<file path="config.mk">
export PLATFORM = asap7
export DESIGN_NAME = mc_controller_hs
export DESIGN_NICKNAME = d
export VERILOG_FILES = /design/src/rtl/mc_controller_hs.sv
export SDC_FILE = /design/constraint.sdc
export NUM_CORES = 1
export LEC_CHECK = 0
export ABC_CLOCK_PERIOD_IN_PS = 665
export BUFFER_PORTS_ARGS = -buffer_cell BUFx2_ASAP7_75t_R
export CORE_MARGIN = 1
export CORE_UTILIZATION = 56
export CORNER = BC
export DETAILED_ROUTE_END_ITERATION = 16
export PLACE_DENSITY = 0.84
export SETUP_SLACK_MARGIN = 40.0
export SYNTH_ARGS = -nofsm -noshare
export SYNTH_HDL_FRONTEND = slang
export SYNTH_SLANG_ARGS = --single-unit
</file>
<file path="constraint.sdc">
# times in ps, capacitances in fF
create_clock -name clk -period 665 [get_ports clk]
set_input_delay 33.25 -clock clk [delete_from_list [all_inputs] [get_ports clk]]
set_output_delay 33.25 -clock clk [all_outputs]
set_load 1 [all_outputs]
</file>
<file path="src/rtl/mc_controller_hs.sv">
// mc_controller_hs: multicycle MIPS control FSM with a variable-latency memory handshake, bus timeout
// and precise exceptions through one EXC state. Define MC_CTRL_PERF_EN to add retire/stall counters.
module mc_controller_hs #(
  parameter int MEM_TIMEOUT = 15,
  parameter int TO_W        = 8,
  parameter int CAUSE_W     = 2
) (
  input  logic               clk,
  input  logic               reset,
  input  logic [5:0]         OpCode,
  input  logic [5:0]         Funct,
  input  logic               Overflow,
  input  logic               mem_ready,
  output logic               PCWrite,
  output logic               PCWriteCond,
  output logic               IorD,
  output logic               MemWrite,
  output logic               MemRead,
  output logic               IRWrite,
  output logic               MemtoReg,
  output logic               RegWrite,
  output logic               ExtOp,
  output logic               LuiOp,
  output logic               PCorData,
  output logic [1:0]         RegDst,
  output logic [1:0]         ALUSrcA,
  output logic [1:0]         ALUSrcB,
  output logic [1:0]         PCSource,
  output logic [3:0]         ALUOp,
  output logic               ExcWrite,
  output logic [CAUSE_W-1:0] ExcCause,
`ifdef MC_CTRL_PERF_EN
  output logic [31:0]        instr_retired,
  output logic [31:0]        stall_cycles,
`endif
  output logic [3:0]         state_dbg
);

  localparam logic [3:0] S_IF     = 4'd0;
  localparam logic [3:0] S_ID     = 4'd1;
  localparam logic [3:0] S_EX     = 4'd2;
  localparam logic [3:0] S_MEM_RD = 4'd3;
  localparam logic [3:0] S_WB_LW  = 4'd4;
  localparam logic [3:0] S_MEM_WR = 4'd5;
  localparam logic [3:0] S_WB_R   = 4'd6;
  localparam logic [3:0] S_JR     = 4'd7;
  localparam logic [3:0] S_EXC    = 4'd8;

  logic [3:0]         state, next_state;
  logic [TO_W-1:0]    to_cnt;
  logic [CAUSE_W-1:0] cause_q;
  logic [1:0]         exc_code;
  logic [2:0]         alu_lo;
  logic               r_type, legal, shift_op, ovf_inst, mem_state, waiting, timed_out;

  // Memory handshake: IF/MEM_RD/MEM_WR hold their request asserted every cycle until mem_ready
  // is seen high; the access completes in that cycle. No ready within MEM_TIMEOUT cycles is a bus error.
  assign r_type    = (OpCode == 6'h00);
  assign shift_op  = r_type && (Funct == 6'h00 || Funct == 6'h02 || Funct == 6'h03);
  assign ovf_inst  = (r_type && (Funct == 6'h20 || Funct == 6'h22)) || (OpCode == 6'h08);
  assign mem_state = (state == S_IF) || (state == S_MEM_RD) || (state == S_MEM_WR);
  assign waiting   = mem_state && !mem_ready;
  assign timed_out = waiting && (to_cnt == TO_W'(MEM_TIMEOUT - 1));

  always_comb begin
    legal = 1'b0;
    if (r_type) begin
      case (Funct)
        6'h00, 6'h02, 6'h03, 6'h08, 6'h09, 6'h20, 6'h21, 6'h22,
        6'h23, 6'h24, 6'h25, 6'h26, 6'h27, 6'h2a, 6'h2b: legal = 1'b1;
        default: legal = 1'b0;
      endcase
    end else begin
      case (OpCode)
        6'h02, 6'h03, 6'h04, 6'h08, 6'h09, 6'h0a, 6'h0b,
        6'h0c, 6'h0d, 6'h0f, 6'h23, 6'h2b: legal = 1'b1;
        default: legal = 1'b0;
      endcase
    end
  end

  always_comb begin
    PCWrite = 1'b0; PCWriteCond = 1'b0; IorD = 1'b0; MemWrite = 1'b0; MemRead = 1'b0;
    IRWrite = 1'b0; MemtoReg = 1'b0; RegWrite = 1'b0; PCorData = 1'b0; ExcWrite = 1'b0;
    RegDst = 2'b00; ALUSrcA = 2'b00; ALUSrcB = 2'b00; PCSource = 2'b00;
    ExcCause = '0;
    next_state = state;
    exc_code = 2'b00;
    ExtOp = (OpCode != 6'h0c);
    LuiOp = (OpCode == 6'h0f);
    case (OpCode)
      6'h00:        alu_lo = 3'b010;
      6'h04:        alu_lo = 3'b001;
      6'h0c:        alu_lo = 3'b100;
      6'h0a, 6'h0b: alu_lo = 3'b101;
      6'h09:        alu_lo = 3'b011;
      default:      alu_lo = 3'b000;
    endcase
    ALUOp = {OpCode[0], (state == S_IF || state == S_ID) ? 3'b000 : alu_lo};
    case (state)
      S_IF: begin
        MemRead = 1'b1;
        ALUSrcB = 2'b01;
        if (mem_ready) begin
          PCWrite = 1'b1;
          IRWrite = 1'b1;
          next_state = S_ID;
        end else if (timed_out) begin
          next_state = S_EXC;
          exc_code = 2'b11;
        end
      end
      S_ID: begin
        ALUSrcB = 2'b11;
        if (legal) next_state = S_EX;
        else begin
          next_state = S_EXC;
          exc_code = 2'b01;
        end
      end
      S_EX: begin
        if (r_type) begin
          ALUSrcA = shift_op ? 2'b10 : 2'b01;
        end else if (OpCode == 6'h04) begin
          ALUSrcA = 2'b01;
          PCWriteCond = 1'b1;
          PCSource = 2'b01;
        end else if (OpCode == 6'h02 || OpCode == 6'h03) begin
          PCWrite = 1'b1;
          PCSource = 2'b11;
          if (OpCode == 6'h03) begin
            RegWrite = 1'b1;
            RegDst = 2'b10;
            PCorData = 1'b1;
          end
        end else begin
          ALUSrcA = 2'b01;
          ALUSrcB = 2'b10;
        end
        if (r_type && (Funct == 6'h08 || Funct == 6'h09)) next_state = S_JR;
        else if (OpCode == 6'h23) next_state = S_MEM_RD;
        else if (OpCode == 6'h2b) next_state = S_MEM_WR;
        else if (OpCode == 6'h02 || OpCode == 6'h03 || OpCode == 6'h04) next_state = S_IF;
        else next_state = S_WB_R;
      end
      S_MEM_RD: begin
        MemRead = 1'b1;
        IorD = 1'b1;
        if (mem_ready) next_state = S_WB_LW;
        else if (timed_out) begin
          next_state = S_EXC;
          exc_code = 2'b11;
        end
      end
      S_WB_LW: begin
        RegWrite = 1'b1;
        MemtoReg = 1'b1;
        next_state = S_IF;
      end
      S_MEM_WR: begin
        MemWrite = 1'b1;
        IorD = 1'b1;
        if (mem_ready) next_state = S_IF;
        else if (timed_out) begin
          next_state = S_EXC;
          exc_code = 2'b11;
        end
      end
      S_WB_R: begin
        RegDst = r_type ? 2'b01 : 2'b00;
        // Overflowing add/sub/addi must not commit, keeping the exception precise.
        if (Overflow && ovf_inst) begin
          next_state = S_EXC;
          exc_code = 2'b10;
        end else begin
          RegWrite = 1'b1;
          next_state = S_IF;
        end
      end
      S_JR: begin
        PCWrite = 1'b1;
        PCSource = 2'b01;
        if (Funct == 6'h09) begin
          RegWrite = 1'b1;
          RegDst = 2'b01;
          PCorData = 1'b1;
        end
        next_state = S_IF;
      end
      S_EXC: begin
        PCWrite = 1'b1;
        PCSource = 2'b10;
        ExcWrite = 1'b1;
        ExcCause = cause_q;
        next_state = S_IF;
      end
      default: next_state = S_IF;
    endcase
    state_dbg = state;
    if (reset) begin
      PCWrite = 1'b0; PCWriteCond = 1'b0; IorD = 1'b0; MemWrite = 1'b0; MemRead = 1'b0;
      IRWrite = 1'b0; MemtoReg = 1'b0; RegWrite = 1'b0; PCorData = 1'b0; ExcWrite = 1'b0;
      RegDst = 2'b00; ALUSrcA = 2'b00; ALUSrcB = 2'b00; PCSource = 2'b00;
      ExcCause = '0; ExtOp = 1'b0; LuiOp = 1'b0; ALUOp = 4'b0000; state_dbg = 4'd0;
    end
  end

  always_ff @(posedge clk) begin
    if (reset) begin
      state   <= S_IF;
      to_cnt  <= '0;
      cause_q <= '0;
    end else begin
      state <= next_state;
      if (next_state != state) to_cnt <= '0;
      else if (waiting) to_cnt <= to_cnt + TO_W'(1);
      if (next_state == S_EXC && state != S_EXC) cause_q <= CAUSE_W'(exc_code);
    end
  end

`ifdef MC_CTRL_PERF_EN
  logic [31:0] instr_cnt, stall_cnt;

  always_ff @(posedge clk) begin
    if (reset) begin
      instr_cnt <= '0;
      stall_cnt <= '0;
    end else begin
      if (next_state == S_IF && state != S_IF && state != S_EXC) instr_cnt <= instr_cnt + 32'd1;
      if (waiting) stall_cnt <= stall_cnt + 32'd1;
    end
  end

  assign instr_retired = reset ? 32'd0 : instr_cnt;
  assign stall_cycles  = reset ? 32'd0 : stall_cnt;
`endif

endmodule
</file>
After elaboration in Yosys (flattened, before gate mapping). Memories as Yosys holds them, arrays and structs flattened. Index checks and enable logic that the tools add are counted.

Flip-flop bits (word level): 14. Bits in read-only memories: 64. Input bits: 16. Memories: 1.

Memory list: (no name shown) (words 64, width 1, read ports 1, clocked after memory_dff 0, wr ports 0, RTL line 68) `case (Funct)`.

Add/subtract/negate cells: 1. Equal/unequal tests: 31. Multiplexer cells: 82. Reductions and logical operators: 28.

Operator list (count): $eq 6x4->1 const B (9); $mux 2 (22); $mux 1 (38); $mux 4 (8); $eq 6x2->1 const B (4); $eq 6x6->1 const B (4); $pmux 2 s3 (4); $pmux 4 s6 (1); $eq 4x3->1 const B (4); $mux 3 (5); $pmux 3 s5 (1); $logic_not 6->1 (2); $reduce_or 12->1 (1); $logic_or 1x1->1 (10); $reduce_or 2->1 (5); $add 8x1->8 const B (1); $eq 4x2->1 const B (2); $eq 4x4->1 const B (2); $eq 8x4->1 const B (1); $logic_and 1x1->1 (7); $eq 6x3->1 const B (1); $ne 6x4->1 const B (1); $eq 4x1->1 const B (1); $logic_not 4->1 (1); other kinds (7) (7).

Longest topological paths before layout. Gate-level depths: netlist of run 1.

Depth after elaboration: 10. Gate-level depth with buffers: 7. Mapped depth without buffers: 6.

Worst setup path after synthesis of run 1. OpenSTA, ideal clock, no wires.

Path kind: register to register. From: register state[1]. To: register to_cnt[7]. Setup time: 15.4 ps. Arrival: 219.5 ps. Path slack: 430.1 ps. Cell stages (with the launch flop): 8. Path buffers: 1. Cells stage by stage: DFFHQNx1 INVx1 OR5x1 AO21x1 BUFx4f OR5x1 NAND2x1 AND4x2.

Cells in the longest elaborated chain, start to end: 10.

Ends and longest elaborated chain: start: declaration (RTL line 49) `logic [3:0] state, next_state;`; start signal: assignment (RTL line 214) `state <= next_state;`; $eq 4x2->1 or $logic_not 4->1 (tied branches) (RTL line 61, 100); $logic_or 1x1->1 (2 in series) (RTL line 61) `assign mem_state = (state == S_IF) || (state == S_MEM_RD) || (state == S_MEM_WR);`; $logic_and 1x1->1 (RTL line 62) `assign waiting = mem_state && !mem_ready;`; $logic_and 1x1->1 (RTL line 63) `assign timed_out = waiting && (to_cnt == TO_W'(MEM_TIMEOUT - 1));`; $mux 4 (RTL line 108, 150, 164); $mux 4, on equally long branches (RTL line 163, 104, 149); $pmux 4 s6 (RTL line 100) `case (state)`; $ne 4x4->1 (RTL line 215) `if (next_state != state) to_cnt <= '0;`; $reduce_or 2->1 (no source line); end signal: assignment (RTL line 216) `else if (waiting) to_cnt <= to_cnt + TO_W'(1);`; end: declaration (RTL line 50) `logic [TO_W-1:0] to_cnt;`.

Parallel ways exist; a longest one is shown, timed or not. A chain may end at the register's enable or synchronous reset.

Worst setup path after layout of run 1.
From: register state[1]. To: output RegWrite.

Cells in the longest elaborated chain, start to end: 3.

Ends and longest elaborated chain: $eq 4x3->1 or $eq 4x2->1 (tied branches) (RTL line 100); $pmux 1 s4 (*) (RTL line 100); $mux 1 (*) (RTL line 200) `if (reset) begin`; end: declaration (RTL line 21) `output logic RegWrite,`.

Every way passes the cells marked *; elsewhere a longest branch is shown, timed or not.

==> results of run 1 <==
-- cells by family (layout without fill, tap and decap cells) --
group	Yosys count	in the layout	synth area share (%)
compound gates	41	41	20.56
xor+xnor	6	6	4.138
buf+inv	31	69	8.777
flops	14	14	17.55
simple gates	114	114	48.97
-- cell usage in the layout, fill, tap and decap left out, types with 2 or more instances in the layout --
| cell | Yosys | routed |
|---|---|---|
| AND2x2 | 17 | 17 |
| AND3x1 | 16 | 16 |
| AND4x1 | 7 | 7 |
| AND4x2 | 6 | 6 |
| AND5x1 | 6 | 6 |
| AO21x1 | 13 | 13 |
| AO31x2 | 2 | 2 |
| AO32x1 | 2 | 2 |
| AOI21x1 | 5 | 5 |
| BUFx2 | 5 | 48 |
| DFFHQNx1 | 14 | 14 |
| INVx1 | 19 | 19 |
| NAND2x1 | 14 | 14 |
| NOR2x1 | 21 | 21 |
| OA211x2 | 5 | 5 |
| OA21x2 | 6 | 6 |
| OAI21x1 | 3 | 3 |
| OR2x2 | 4 | 4 |
| OR2x4 | 2 | 2 |
| OR3x1 | 2 | 2 |
| OR3x2 | 2 | 2 |
| OR4x1 | 4 | 4 |
| OR4x2 | 4 | 4 |
| OR5x1 | 3 | 3 |
| XNOR2x2 | 2 | 2 |
| XOR2x2 | 4 | 4 |
-- critical path: cells and delay by family (launching register included) --
kind	cells	cell delay, ps
buf+inv	2	52
simple gates	2	62
flops	1	71
compound gates	3	43
-- path summary, 6_finish.rpt --
check | cells past startpoint | endpoint | slack, ps
max reg2reg | 6 | to_cnt[5] | 389
min reg2reg | 2 | to_cnt[7] | 50
max | 7 | RegWrite | 371
min | 2 | state[2] | 27
-- power groups by stage --
stage / combinational (mW) / sequential (mW) / clock [mW]
after floorplan: 0.0249 / 0.0354 / 0
final: 0.0292 / 0.0354 / 0.0203
after detailed placement: 0.0290 / 0.0366 / 0
after global routing: 0.0304 / 0.0355 / 0.0212
after CTS: 0.0291 / 0.0354 / 0.0203
after global placement: 0.0289 / 0.0366 / 0
-- flip-flops by register name, summed over array words and instances, names as in the netlist --
register  count
cause_q       2
state         4
to_cnt        8
-- metal layers --
layer / share of wire (%) / wire, µm / GRT usage, %
M7: 0 / 0 / 0
M6: 0 / 0 / 0
M5: 4.6 / 23 / 1.764
M4: 9.9 / 50 / 2.761
M3: 48 / 242 / 18.25
M2: 37 / 187 / 19.99
-- cells in the mapped netlist (3+ instances only) --
| cell | n |
|---|---|
| NOR2x1 | 21 |
| AND3x1 | 16 |
| BUFx2 | 5 |
| BUFx6f | 3 |
| INVx1 | 19 |
| OR4x1 | 4 |
| XOR2x2 | 4 |
| OA21x2 | 6 |
| AND5x1 | 6 |
| OR5x1 | 3 |
| AOI21x1 | 5 |
| AND4x1 | 7 |
| NAND2x1 | 14 |
| AND4x2 | 6 |
| OR2x2 | 4 |
| OR4x2 | 4 |
| AO21x1 | 13 |
| DFFHQNx1 | 14 |
| OA211x2 | 5 |
| OAI21x1 | 3 |
| BUFx4f | 3 |
| AND2x2 | 17 |
-- area by class of cell --
| class | instances | share of cell area [%] |
|---|---|---|
| multi-input combinational | 161 | 63.31 |
| sequential | 14 | 15.09 |
| timing repair buffer | 45 | 12.12 |
| tap | 46 | 4.957 |
| inverter | 20 | 3.287 |
| clock buffer | 4 | 1.239 |
==> flow_summary.json, run 1 <==
{
  "cts_tree": "built",
  "ant_nets": 0,
  "fin_cells": 290,
  "clock-root-buffer": "BUFx2",
  "fin_area_um2": 27.06,
  "fin_ws_ps": 370.6,
  "num_vias": 2004,
  "ys_types": 40,
  "finalCritPeriodShare_pct": 44.27,
  "post_dp_cell_area_um2": 26.73,
  "arrival_ps": 261,
  "cp-startpoint": "state[1]",
  "rows": 23,
  "grt_max_degree": 17,
  "skew_ps": 2.528,
  "io_pins": 46,
  "period_needed_ps": 294.4,
  "path_class": "register to output port",
  "io_buffer_count": 45,
  "max_cap_viol_count": 0,
  "ys.flop_type": "DFFHQNx1",
  "clkTransAtPathRegs_ps": 20,
  "antennaDiodeCount": 0,
  "fp.coreArea_um2": 39.57,
  "path_max_fanout": 15,
  "grt_usage_pct": 8.838,
  "slowest_stage": "DFFHQNx1",
  "drt_first_pass_iters": 2,
  "p_leak_nw": 17.91,
  "setup_viol": 0,
  "outcome": "completed",
  "ir_drop_uv": 1039,
  "yosysWarnings": 1,
  "syn_avg_cell_area_um2": 0.1129,
  "drt_iter0_markers": 26,
  "area_delta_synth_final_pct": 16.36,
  "num-fill-cells": 237,
  "cpMostUsedCell": "AO21x1",
  "overflow": 0,
  "clk_latency_ps": 32,
  "drive_gt1_share_pct": 45.49,
  "place_ws_ps": 388.9,
  "syn_nets": 222,
  "maxSlewViolCount": 0,
  "grt_pass1_vias": 1899,
  "grt_pass1_wl_um": 815,
  "detail_route.wl_per_cell_um": 1.734,
  "ys_async_sr_fraction_pct": 0,
  "hold_class": "input port to register",
  "final_util_pct": 68.39,
  "synth-seq-area-share_pct": 17.55,
  "power_density_nw_per_um2": 3136,
  "r2r-start": "state[1]",
  "die_w_um": 8.444,
  "synth_seq_cells": 14,
  "initial_core_util_pct": 58.77,
  "hold_violations": 0,
  "worst_slew_pin_slew_ps": 85.98,
  "placed_cells_incl_taps": 286,
  "rsz0062_at_grt": "no",
  "path_cells": "INVx1, AND4x1, AND3x1, AO21x1, AO21x1, AO21x1, BUFx2",
  "cts-htree-levels": 1,
  "cts_sinks": 14,
  "regArea_um2": 4.082,
  "worstSetupEndpointType": "output port",
  "cts_resized": 0,
  "switching_share_pct": 33.44,
  "yosysTopAreaCell": "DFFHQNx1",
  "drc": 0,
  "postCtsSetupRepairBufs": 0,
  "multi_input_area_um2": 17.13,
  "intPower_uw": 56.46,
  "hold_buffers": 0,
  "hold_start": "reset",
  "gp_congestion": 0.5209,
  "nets": 261,
  "timing.max_slew.rel_slack_pct": 73.13,
  "switching_power_uw": 28.38,
  "cp_slowest_stage_delay_ps": 71,
  "cts_buffer_depth": 2,
  "die_h_um": 8.444,
  "dpl.hpwl_um": 413.7,
  "syn-cell-area_um2": 23.26,
  "worst_hold_slack_ps": 27.19,
  "synth_cells": 206,
  "synth_top_area_share_pct": 17.55,
  "finalSetupTns_ps": 0,
  "p_comb_share_pct": 34.4,
  "finalPower_uw": 84.86,
  "max_freq_mhz": 3397,
  "wl_um": 503,
  "synth.area.top_cells": "DFFHQNx1 (18%), NOR2x1 (7.9%), AND2x2 (6.4%)",
  "cts_buffers": 3,
  "clockPowerShare_pct": 23.9,
  "vias_per_cell": 6.910,
  "seqPwrFrac_pct": 41.7,
  "start_kind": "register",
  "dieArea_um2": 71.30,
  "required_ps": 632
}
No activity file was read; power rests on OpenSTA's default activity.
==> run 2: changes to the inputs <==
Settings changed: ABC_CLOCK_PERIOD_IN_PS 665 to 242, CORE_UTILIZATION 56 to 49, PLACE_DENSITY 0.84 to 0.78.
Clock period 665 ps to 242 ps, I/O delays scaled along.
==> flow_summary.json, run 2 (same netlist as run 1, synthesis figures left out) <==
{
  "outcome": "completed",
  "final_common_cell": "BUFx2",
  "fin_cells": 315,
  "finalSetupTns_ps": 0,
  "r2r-end": "to_cnt[5]",
  "switching_power_uw": 81.28,
  "switching_share_pct": 33.05,
  "cts_buffer_depth": 2,
  "final_cell_mix": "BUFx2 (45), NOR2x1 (21), BUFx3 (19)",
  "detail_route.wl_per_cell_um": 1.698,
  "area_delta_synth_final_pct": 27.71,
  "grt_usage_pct": 8.446,
  "critPathCapture": "RegWrite",
  "overflow": 0,
  "ant_nets": 0,
  "placed_cells_incl_taps": 298,
  "drc": 0,
  "largest_reg_flops": 8,
  "fp.coreArea_um2": 46.29,
  "clock-root-buffer": "BUFx2",
  "finalPower_uw": 246.0,
  "dieArea_um2": 79.01,
  "worst_hold_slack_ps": 13.82,
  "top_register": "to_cnt",
  "cts-htree-levels": 1,
  "p_comb_share_pct": 39.0,
  "die_w_um": 8.889,
  "required_ps": 230,
  "path_max_fanout": 8,
  "r2r_cells": 8,
  "arrival_ps": 214,
  "final_util_pct": 64.16,
  "initial_core_util_pct": 50.24,
  "rows": 25,
  "antennaDiodeCount": 0,
  "power_density_nw_per_um2": 8281,
  "hold_class": "input port to register",
  "drive_gt1_share_pct": 53.21,
  "num_vias": 2128,
  "grt_pass1_vias": 1963,
  "grt_pass1_wl_um": 864,
  "skew_ps": 2.725,
  "timing.max_slew.rel_slack_pct": 86.22,
  "fin_ws_ps": 15.79,
  "r2r-start": "state[2]",
  "finalCritPeriodShare_pct": 93.47,
  "place_ws_ps": 15.35,
  "worstSetupEndpointType": "output port",
  "hold_violations": 0,
  "wl_um": 535,
  "clkTransAtPathRegs_ps": 20,
  "gp_congestion": 0.5504,
  "path_class": "register to output port",
  "ir_drop_uv": 2384,
  "intPower_uw": 164.7,
  "cp-startpoint": "state[1]",
  "cts_sinks": 14,
  "reg.largest.list": "to_cnt x8, state x4, cause_q x2",
  "worst_slew_pin_slew_ps": 44.10,
  "grt_max_degree": 16,
  "max_cap_viol_count": 0,
  "maxSlewViolCount": 0,
  "drt_iter0_markers": 35,
  "p_leak_nw": 21.67,
  "io_pins": 46,
  "cts_buffers": 3,
  "min_path_cells": 3,
  "max_freq_mhz": 4421,
  "vias_per_cell": 6.756,
  "seqPwrFrac_pct": 38.2,
  "drt_first_pass_iters": 4,
  "clk_latency_ps": 32,
  "r2r_slack_ps": 18,
  "dpl.hpwl_um": 418.1,
  "nets": 282,
  "setup_viol": 0,
  "post_dp_cell_area_um2": 27.59,
  "rsz0062_at_grt": "yes",
  "start_kind": "register",
  "hold_buffers": 0,
  "die_h_um": 8.889,
  "period_needed_ps": 226.2,
  "fin_area_um2": 29.70,
  "cts_tree": "built",
  "io_buffer_count": 45,
  "clockPowerShare_pct": 22.8
}
-- run 2: repair_timing --
| item | in CTS | in global routing |
|---|---|---|
| endpoints found under the setup margin | 18 | 25 |
| gates resized for setup | 13 | 6 |
| gates cloned | 0 | 0 |
| pin swaps | 5 | 3 |
| setup buffers | 9 | 4 |
-- run 2: worst min path at each step --
stage | startpoint | endpoint | slack (ps)
5_1_grt | OpCode[3] | state[1] | 13
3_5_place_dp | reset | state[0] | 47
4_1_cts | OpCode[3] | state[1] | 13
6_report | reset | cause_q[1] | 14
3_3_place_gp | reset | cause_q[1] | 48
2_1_floorplan | OpCode[3] | state[1] | 26
-- run 2: power groups by stage --
stage                     registers, mW  clock network (mW)  logic (mW)
after floorplan                  0.0975                   0      0.0686
after global placement           0.0972                   0      0.0864
after detailed placement         0.0973                   0      0.0865
after CTS                        0.0939              0.0567      0.0929
after global routing             0.0940              0.0592      0.0994
final                            0.0940              0.0561      0.0959
-- run 2: cell type report --
| type | instances | area, µm² |
|---|---|---|
| Timing Repair Buffer | 66 | 5.453 |
| Sequential cell | 14 | 4.126 |
| Tap cell | 50 | 1.458 |
| Clock buffer | 4 | 0.3353 |
| Inverter | 20 | 0.9331 |
| Fill cell | 281 | 16.59 |
| Multi-Input combinational cell | 161 | 17.39 |
-- run 2: critical path, cell delays in order (launching register included) --
cell and delay [ps]:
DFFHQNx2 50, INVx3 14, AND4x1 26, BUFx3 15, AND3x1 20, AO21x1 17
AO21x1 13, AO21x1 13, BUFx3 12
-- run 2: layer usage --
metal | share of wire [%] | global-route usage (%) | wire, µm
M2 | 37 | 19.05 | 198
M3 | 48 | 16.49 | 255
M4 | 12 | 3.700 | 62
M5 | 3.6 | 1.661 | 19
M6 | 0 | 0 | 0
M7 | 0 | 0 | 0
==> run 3: changes to the inputs <==
--- a/config.mk
+++ b/config.mk
@@ -7,4 +7,6 @@
 export LEC_CHECK = 0
+export ABC_AREA = 0
 export ABC_CLOCK_PERIOD_IN_PS = 242
 export BUFFER_PORTS_ARGS = -buffer_cell BUFx2_ASAP7_75t_R
+export CORE_ASPECT_RATIO = 0.7
 export CORE_MARGIN = 1
--- a/constraint.sdc
+++ b/constraint.sdc
@@ -4,2 +4,2 @@
 set_output_delay 12.1 -clock clk [all_outputs]
-set_load 1 [all_outputs]
+set_load 10 [all_outputs]
==> flow_summary.json, run 3 (same netlist as run 1, synthesis figures left out) <==
{
  "cts-htree-levels": 1,
  "setup_viol": 0,
  "power_density_nw_per_um2": 8467,
  "p_leak_nw": 26.19,
  "min_path_cells": 3,
  "clkTransAtPathRegs_ps": 20,
  "post_dp_cell_area_um2": 27.54,
  "seqPwrFrac_pct": 34.3,
  "fin_ws_ps": 8.909,
  "rsz0062_at_grt": "yes",
  "overflow": 0,
  "arrival_ps": 221,
  "dieArea_um2": 79.46,
  "finalPower_uw": 275.5,
  "grt_max_degree": 16,
  "path_delay_family": "flip-flops",
  "drt_first_pass_iters": 3,
  "timing.max_slew.rel_slack_pct": 84.74,
  "path_cells": "BUFx6f, AND4x1, BUFx3, AND3x1, AO21x1, AO21x1, AO21x1, BUFx6f",
  "io_buffer_count": 45,
  "fin_area_um2": 32.54,
  "detail_route.wl_per_cell_um": 1.903,
  "slowest_stage": "DFFHQNx2",
  "outcome": "completed",
  "rows": 21,
  "die_h_um": 7.764,
  "final_cell_mix": "BUFx2 (31), BUFx6f (25), BUFx3 (25)",
  "ir_drop_uv": 3684,
  "worst_slew_pin_slew_ps": 48.84,
  "cpMostUsedCell": "AO21x1",
  "drt_iter0_markers": 27,
  "period_needed_ps": 233.1,
  "reg.largest.list": "to_cnt x8, state x4, cause_q x2",
  "path_class": "register to output port",
  "vias_per_cell": 7.259,
  "cts_buffer_depth": 2,
  "final_common_cell": "BUFx2",
  "maxSlewViolCount": 0,
  "area_delta_synth_final_pct": 39.94,
  "grt_pass1_vias": 2063,
  "top_register": "to_cnt",
  "io_pins": 46,
  "intPower_uw": 172.8,
  "max_cap_viol_count": 0,
  "max_freq_mhz": 4290,
  "num_vias": 2323,
  "dpl.hpwl_um": 425.7,
  "fp.coreArea_um2": 46.54,
  "drc": 0,
  "grt_pass1_wl_um": 929,
  "cts_tree": "built",
  "hold_class": "input port to register",
  "drive_gt1_share_pct": 57.55,
  "worstSetupEndpointType": "output port",
  "die_w_um": 10.23,
  "cts_buffers": 3,
  "start_kind": "register",
  "gp_congestion": 0.5660,
  "p_comb_share_pct": 45.0,
  "wl_um": 609,
  "ant_nets": 0,
  "cp.depth": 8,
  "initial_core_util_pct": 49.97,
  "clock-root-buffer": "BUFx2",
  "required_ps": 230,
  "path_max_fanout": 3,
  "grt_usage_pct": 9.060,
  "cts_sinks": 14,
  "cp_slowest_stage_delay_ps": 49,
  "clk_latency_ps": 32,
  "antennaDiodeCount": 0,
  "place_ws_ps": 18.15,
  "hold_violations": 0,
  "path_buf_inv": 3,
  "r2r_cells": 7,
  "skew_ps": 1.993,
  "worst_hold_slack_ps": 12.31,
  "finalSetupTns_ps": 0,
  "largest_reg_flops": 8,
  "clockPowerShare_pct": 20.7,
  "switching_share_pct": 37.26,
  "hold_buffers": 0,
  "switching_power_uw": 102.7,
  "finalCritPeriodShare_pct": 96.32,
  "nets": 295
}
[run 3: path summary, 6_finish.rpt]
path	start	endpoint	slack [ps]
max	state[2]	RegWrite	9
max reg2reg	state[1]	to_cnt[6]	9
min reg2reg	to_cnt[7]	to_cnt[7]	50
min	reset	state[2]	12
[run 3: cell type report]
class,count,area [µm²]
clock buffer,4,0.3353
inverter,20,0.9331
tap,42,1.225
fill,228,14.00
multi-input combinational,161,17.93
sequential,14,4.126
timing repair buffer,79,7.990
[run 3: power by group through the flow]
| stage | sequential [mW] | clock [mW] | combinational [mW] |
|---|---|---|---|
| after floorplan | 0.0975 | 0 | 0.0853 |
| after global placement | 0.0979 | 0 | 0.103 |
| after detailed placement | 0.0978 | 0 | 0.103 |
| after CTS | 0.0945 | 0.0559 | 0.116 |
| after global routing | 0.0948 | 0.0593 | 0.127 |
| final | 0.0946 | 0.0569 | 0.124 |
[run 3: through the flow]
stage	util [%]	std cells
global placement	59.18	292
detailed placement	59.18	292
finish	69.92	320
CTS	66.70	311
floorplan	-	206
global route	69.92	320
[run 3: layer usage]
metal / wire, µm / global-route usage, % / vias up
M7: 0 / 0 / -
M6: 0 / 0 / 0
M5: 25 / 2.664 / 0
M4: 82 / 2.787 / 28
M3: 260 / 15.83 / 202
M2: 241 / 23.23 / 1209
M1: - / - / 884
[run 3: worst register-to-register path, stage by stage (launching register included)]
cell      delay, ps
DFFHQNx2         49
BUFx3            17
XNOR2x2          24
OR4x1            29
NAND2x1          13
AO221x1          24
AND5x2           36
AND5x1           33
[run 3: repair_timing]
item / in CTS / in global routing
gates cloned: 0 / 1
pin swaps: 14 / 11
setup buffers: 15 / 8
setup endpoints to repair: 27 / 27
resized for setup: 59 / 20
